### config.mk
export PLATFORM = asap7
export DESIGN_NAME = ex_issue
export DESIGN_NICKNAME = d
export VERILOG_FILES = /design/src/rtl/ex_issue.sv
export SDC_FILE = /design/constraint.sdc
export NUM_CORES = 1
export LEC_CHECK = 0
export BUFFER_PORTS_ARGS = -buffer_cell BUFx2_ASAP7_75t_R
export CAP_MARGIN = 20
export CORE_ASPECT_RATIO = 0.75
export CORE_UTILIZATION = 45
export CORNER = TC
export DETAILED_ROUTE_END_ITERATION = 16
export GPL_ROUTABILITY_DRIVEN = 0
export GPL_TIMING_DRIVEN = 0
export PLACE_DENSITY = 0.74
export SLEW_MARGIN = 5
export SYNTH_ARGS = -nofsm -noshare
export SYNTH_HDL_FRONTEND = slang
export SYNTH_SLANG_ARGS = --single-unit
### constraint.sdc
# times in ps, capacitances in fF
create_clock -name clock -period 470 [get_ports clock]
set_input_delay 94 -clock clock [delete_from_list [all_inputs] [get_ports clock]]
set_output_delay 94 -clock clock [all_outputs]
set_load 3 [all_outputs]
### src/rtl/ex_issue.sv
// Single-slot issue stage: registers one operation onto the ALU, holds it for
// its EXEC cycles and presents the result. Optional forwarding: EX_ISSUE_FWD_EN.
module ex_issue #(
    parameter int MUL_CYCLES = 3
) (
    input  logic        clock,
    input  logic        reset,
    input  logic        flush,
    input  logic        in_valid,
    output logic        in_ready,
    input  logic [1:0]  in_opcode,
    input  logic [31:0] in_a,
    input  logic [31:0] in_b,
    input  logic        in_fwd_a,
    input  logic        in_fwd_b,
    output logic [1:0]  alu_opcode,
    output logic [31:0] alu_a,
    output logic [31:0] alu_b,
    input  logic [31:0] alu_result,
    output logic        out_valid,
    input  logic        out_ready,
    output logic [31:0] out_result,
    output logic        out_err
);

    typedef enum logic [1:0] {IDLE, EXEC, DONE} state_t;

    localparam logic [1:0] OP_MUL = 2'b10;
    localparam logic [1:0] OP_RSV = 2'b11;
    localparam logic [3:0] MUL_LOAD = 4'(MUL_CYCLES - 1);

    state_t      state, state_nxt;
    logic [3:0]  cnt;
    logic        accept, complete, hs;
    logic [31:0] opnd_a, opnd_b;

    always_ff @(posedge clock or posedge reset) begin
        if (reset) state <= IDLE;
        else       state <= state_nxt;
    end

    always_comb begin
        state_nxt = state;
        if (flush) begin
            state_nxt = IDLE;
        end else begin
            case (state)
                IDLE:    if (accept) state_nxt = EXEC;
                EXEC:    if (cnt == 4'd0) state_nxt = DONE;
                DONE:    if (out_ready) state_nxt = accept ? EXEC : IDLE;
                default: state_nxt = IDLE;
            endcase
        end
    end

    always_comb begin
        in_ready = ((state == IDLE) || ((state == DONE) && out_ready)) && !flush;
        accept   = in_valid && in_ready;
        complete = (state == EXEC) && (cnt == 4'd0) && !flush;
        hs       = out_valid && out_ready && !flush;
    end

`ifdef EX_ISSUE_FWD_EN
    logic [31:0] fwd, fwd_src;

    // A handshake in the accept cycle forwards the result completing right now.
    assign fwd_src = hs ? out_result : fwd;

    always_comb begin
        opnd_a = in_fwd_a ? fwd_src : in_a;
        opnd_b = in_fwd_b ? fwd_src : in_b;
    end

    always_ff @(posedge clock or posedge reset) begin
        if (reset)   fwd <= '0;
        else if (hs) fwd <= out_result;
    end
`else
    logic unused_fwd;
    assign unused_fwd = in_fwd_a ^ in_fwd_b;

    always_comb begin
        opnd_a = in_a;
        opnd_b = in_b;
    end
`endif

    always_ff @(posedge clock or posedge reset) begin
        if (reset) begin
            cnt        <= '0;
            alu_opcode <= '0;
            alu_a      <= '0;
            alu_b      <= '0;
            out_valid  <= 1'b0;
            out_result <= '0;
            out_err    <= 1'b0;
        end else begin
            if (accept) begin
                alu_opcode <= in_opcode;
                alu_a      <= opnd_a;
                alu_b      <= opnd_b;
                cnt        <= (in_opcode == OP_MUL) ? MUL_LOAD : 4'd0;
            end else if ((state == EXEC) && (cnt != 4'd0)) begin
                cnt <= cnt - 4'd1;
            end

            // Flush outranks completion; a completed output drops on handshake.
            if (flush) begin
                out_valid <= 1'b0;
                out_err   <= 1'b0;
            end else if (complete) begin
                out_valid  <= 1'b1;
                out_result <= (alu_opcode == OP_RSV) ? 32'd0 : alu_result;
                out_err    <= (alu_opcode == OP_RSV);
            end else if (hs) begin
                out_valid <= 1'b0;
            end
        end
    end

endmodule

### Word level (Yosys, flattened, before mapping)

Cells that the tools add are included.

* add/subtract/negate cells: 1
* equality and inequality tests: 7
* mux-type cells: 15
* bitwise operators: 1
* reductions and logical operators: 18

Operators by type and width (number)
* $mux 32: 1
* $mux 2: 5
* $logic_and 1x1->1: 8
* $mux 4: 2
* $eq 2x2->1 const B: 3
* $mux 1: 6
* $ne 3x3->1 const B: 2
* $pmux 2 s3: 1
* $logic_not 4->1: 1
* $reduce_bool 2->1: 2
* $reduce_bool 4->1: 1
* $sub 4x1->4 const B: 1
* $ne 3x2->1 const B: 1
* $reduce_and 3->1: 1
* $reduce_bool 3->1: 1
* $eq 2x1->1 const B: 1
* $logic_not 2->1: 1
* $reduce_and 2->1: 1
* $logic_not 1->1: 1
* $logic_or 1x1->1: 1
* $not 1->1: 1

* register bits: 106
* output and inout bits: 101
* word-level logic and storage cells: 50

### Longest topological paths before layout

* depth in word-level cells: 9
* gate-level depth with buffers: 7
* gate-level depth less buffers: 4

### Worst setup path before layout

OpenSTA, ideal clock, no wires.

* path kind: input to output
* start: input port flush
* end: output port in_ready
* data arrival time: 180.4 ps
* slack: 195.6 ps
* stages on the path: 3
* buffers on the path: 1
* cell sequence: BUFx2 INVx1 OA211x2

* word-level cells in the longest chain between the ends: 2

Ends and longest elaborated chain
* start, declared: RTL line 8 `input logic flush,`
* $logic_not 1->1: RTL line 57 `in_ready = ((state == IDLE) || ((state == DONE) && out_ready)) && !flush;`
* $logic_and 1x1->1: RTL line 57
* end, declared: RTL line 10 `output logic in_ready,`

No other way between the ends.

### Worst setup path in the final report

* start: register state[0]
* end: output port in_ready

* word-level cells in the longest chain between the ends: 4

Ends and longest elaborated chain
* start, declared: RTL line 32 `state_t state, state_nxt;`
* start signal, assigned: RTL line 39 `else state <= state_nxt;`
* $eq 2x2->1: RTL line 57
* $logic_and 1x1->1: RTL line 57
* $logic_or 1x1->1 *: RTL line 57
* $logic_and 1x1->1 *: RTL line 57

Mark *: on every way between the ends. The rest lies on a longest branch, timed or not.

==> impl_results.md <==
* Run status: completed
* Net Sw Frac at a little over a third
* Setup Buffers After CTS at 0
* Die W at between 15 and 20 µm
* I/O pins at between 200 and 250
* CP cell instances: OA211x2, BUFx2
* Mapped Area at between 60 and 70 µm²
* Slowest cell on crit path: DFFASRHQNx1
* Critical Path RT at about 380 ps
* Latest clock arrival within the worst-skew pair at 67 ps
* Crit Path Class: reg2out
* Placed insts at about 860
* Flop pwr share at ~40%
* Final WL at approximately 1600 µm
* Power per cell area at about 11000 nW/µm²
* Root Buffer: BUFx4
* Top_reg_cell synth: DFFASRHQNx1
* Crit path time final at ~320 ps
* Vias in the first global route at between 5000 and 6000
* Achievable Freq at 3100 MHz
* Register area share after synthesis at ~58%
* Final period util at 68.6%
* # hold bufs at CTS at 0
* Largest net degree at the start of global routing at 40
* Synth warn at 1
* Placed inst area at about 92 µm²
* DRC viols at 0
* VDD IR max at 3.49 mV
* First-pass GRT wire length at about 2500 µm
* Clock power frac at between 10% and 20%
* Tightest Pin Transition at ~110 ps
* Switching power total at between 0.3 and 0.4 mW
* Asr flop ratio synth at between 90% and 100%
* Post-synth cell types at 29
* Post-DP HPWL at roughly 1200 µm
* Mapped Cells at 469
* # H-tree levels at 3
* Syn avg cell area at 0.148 µm²
* Share of cells above drive strength 1 at between 50% and 60%
* 1st-pass router iterations at 4
* # nets final at 894
* Post-CTS Resized at 0
* Routed vias/inst at about 6
* Grt total ovfl at 0
* Slew HR at about two thirds
* FP Rows at 39
* Flops & latches, synth at ~110
* Initial Util at a little under half
* Pleak at roughly 69 nW
* Worst path max stage delay at around 83 ps
* Core box area at ~150 µm²
* Filler cells at 815
* Die Ht at roughly 13 µm
* Critical Path Start Type: register
* Post-route ant nets at 0
* Port buffer count at 202
* Global router's overall resource usage at approximately a tenth
* CP endpoint kind: output pin
* Internal power at 0.649 mW
* Worst-path clk slew at between 30 and 40 ps
* Total clock sinks at approximately 110
* Final Cell Area at 93.5 µm²
* Worst path bufs/invs at 1
* TritonCTS clock tree: built
* Max-Cap Viols at 0
* Final hold vios at 0
* Worst hold path type: in2async
* DR iter-0 viols at between 100 and 150
* Slew Limit Fails at 0
* Clock Tree Buf Depth at 2
* CTS Buf Count at 9
* # diodes at 0
* Layout area overhead at 34.8%
* Final Setup Violations at 0
* Critical-path maximum fanout at 6
* Clk_skew at 5.29 ps
* Vias at roughly 5200
* Final Power at 1.02 mW
* Non-filler instance count after layout at a little under 900
* RSZ-0062 raised after global routing: no
* Setup TNS at 0 ps
* Die footprint at between 200 and 250 µm²
* CP arrival at ~230 ps
* Wire per inst at about 1.8 µm
* CP delay by family, top: flip-flops
* Comb power frac at 45.7%
-- logic make-up after synthesis --
group / synth area share [%]
DFF: 57.9
xor gates and xnor gates: 0.231
buffers and inverters: 10.2
other: 0.0630
and+or+nand+nor: 15.5
AOI/OAI and AO/OA: 16.1
-- cell type report --
class | instances | area [µm²] | area share, %
buffer | 25 | 2.32 | 2.48
clock inverter | 4 | 0.394 | 0.421
inverter | 108 | 4.78 | 5.11
timing repair buffer | 204 | 15.4 | 16.4
multi-input combinational | 229 | 22.1 | 23.6
tie | 106 | 4.64 | 4.96
tap | 78 | 2.27 | 2.43
sequential | 106 | 40.2 | 43.0
clock buffer | 12 | 1.47 | 1.57
-- Yosys cell counts, types with 2 or more instances --
| master | instances | area [µm²] |
|---|---|---|
| OR3x1 | 2 | 0.175 |
| INVx1 | 107 | 4.68 |
| BUFx2 | 15 | 1.09 |
| AO21x1 | 4 | 0.350 |
| AND2x2 | 2 | 0.175 |
| AOI21x1 | 3 | 0.350 |
| AND3x1 | 34 | 2.97 |
| OA211x2 | 2 | 0.233 |
| NAND2x1 | 6 | 0.525 |
| DFFASRHQNx1 | 106 | 40.2 |
| BUFx3 | 4 | 0.350 |
| OR2x2 | 66 | 5.77 |
| BUFx6f | 6 | 0.875 |
| OA21x2 | 68 | 6.94 |
| AO21x2 | 30 | 3.06 |
-- per-layer routing --
layer  routed length (µm)  vias up  track usage, %
M1                      -     1969               -
M2                    559     2722            21.0
M3                    643      396            15.6
M4                    269      113            6.45
M5                    108        4            4.09
M6                      0        0               0
M7                      0        -               0
-- path summary, 6_finish.rpt --
check / start / to / slack [ps] / cells after the start
worst max-delay path: state[0] / in_ready / 147 / 2
worst min-delay path: reset / alu_b[12] / 40 / 2
worst max register to register: state[0] / alu_b[27] / 198 / 6
worst min register to register: alu_a[21] / alu_a[21] / 70 / 2
max in group asynchronous: reset / out_result[1] / 336 / 3
min in group clock: flush / state[1] / 43 / 2
-- flip-flops by register name, summed over array words and instances (netlist names) --
signal / count
out_valid: 1
out_err: 1
out_result: 32
state: 2
alu_b: 32
cnt: 4
alu_a: 32
alu_opcode: 2
-- power groups by stage --
stage | Sequential [mW] | Combinational [mW] | Clock, mW
4_1_cts | 0.400 | 0.469 | 0.157
6_report | 0.400 | 0.466 | 0.153
3_3_place_gp | 0.409 | 0.461 | 0
2_1_floorplan | 0.405 | 0.325 | 0
3_5_place_dp | 0.408 | 0.467 | 0
5_1_grt | 0.404 | 0.488 | 0.164
-- stage by stage --
| step | setup WS, ps | util (%) | hold slack (ps) |
|---|---|---|---|
| floorplan | 93.7 | - | 72.4 |
| global placement | -0.121 | 60.4 | 70.4 |
| detailed placement | 170 | 60.8 | 70.0 |
| CTS | 148 | 62.1 | 41.1 |
| global route | 140 | 62.1 | 37.0 |
| finish | 147 | 62.1 | 40.4 |
-- layout by cell type (no fill, tap or decap), drive strengths merged --
cell / synthesis / routed
NOR2: 2 / 2
TIEHI: 1 / 106
INV: 108 / 112
NOR3: 1 / 1
OA21: 68 / 68
BUF: 25 / 241
OR4: 1 / 1
OAI21: 1 / 1
OR5: 1 / 1
AND2: 2 / 2
AOI21: 3 / 3
DFFASRHQN: 106 / 106
OR3: 2 / 2
AO21: 34 / 34
OR2: 68 / 68
AND4: 2 / 2
OA211: 2 / 2
AND3: 34 / 34
AO32: 1 / 1
XNOR2: 1 / 1
NAND2: 6 / 6
(Power assumes the default switching activity.)
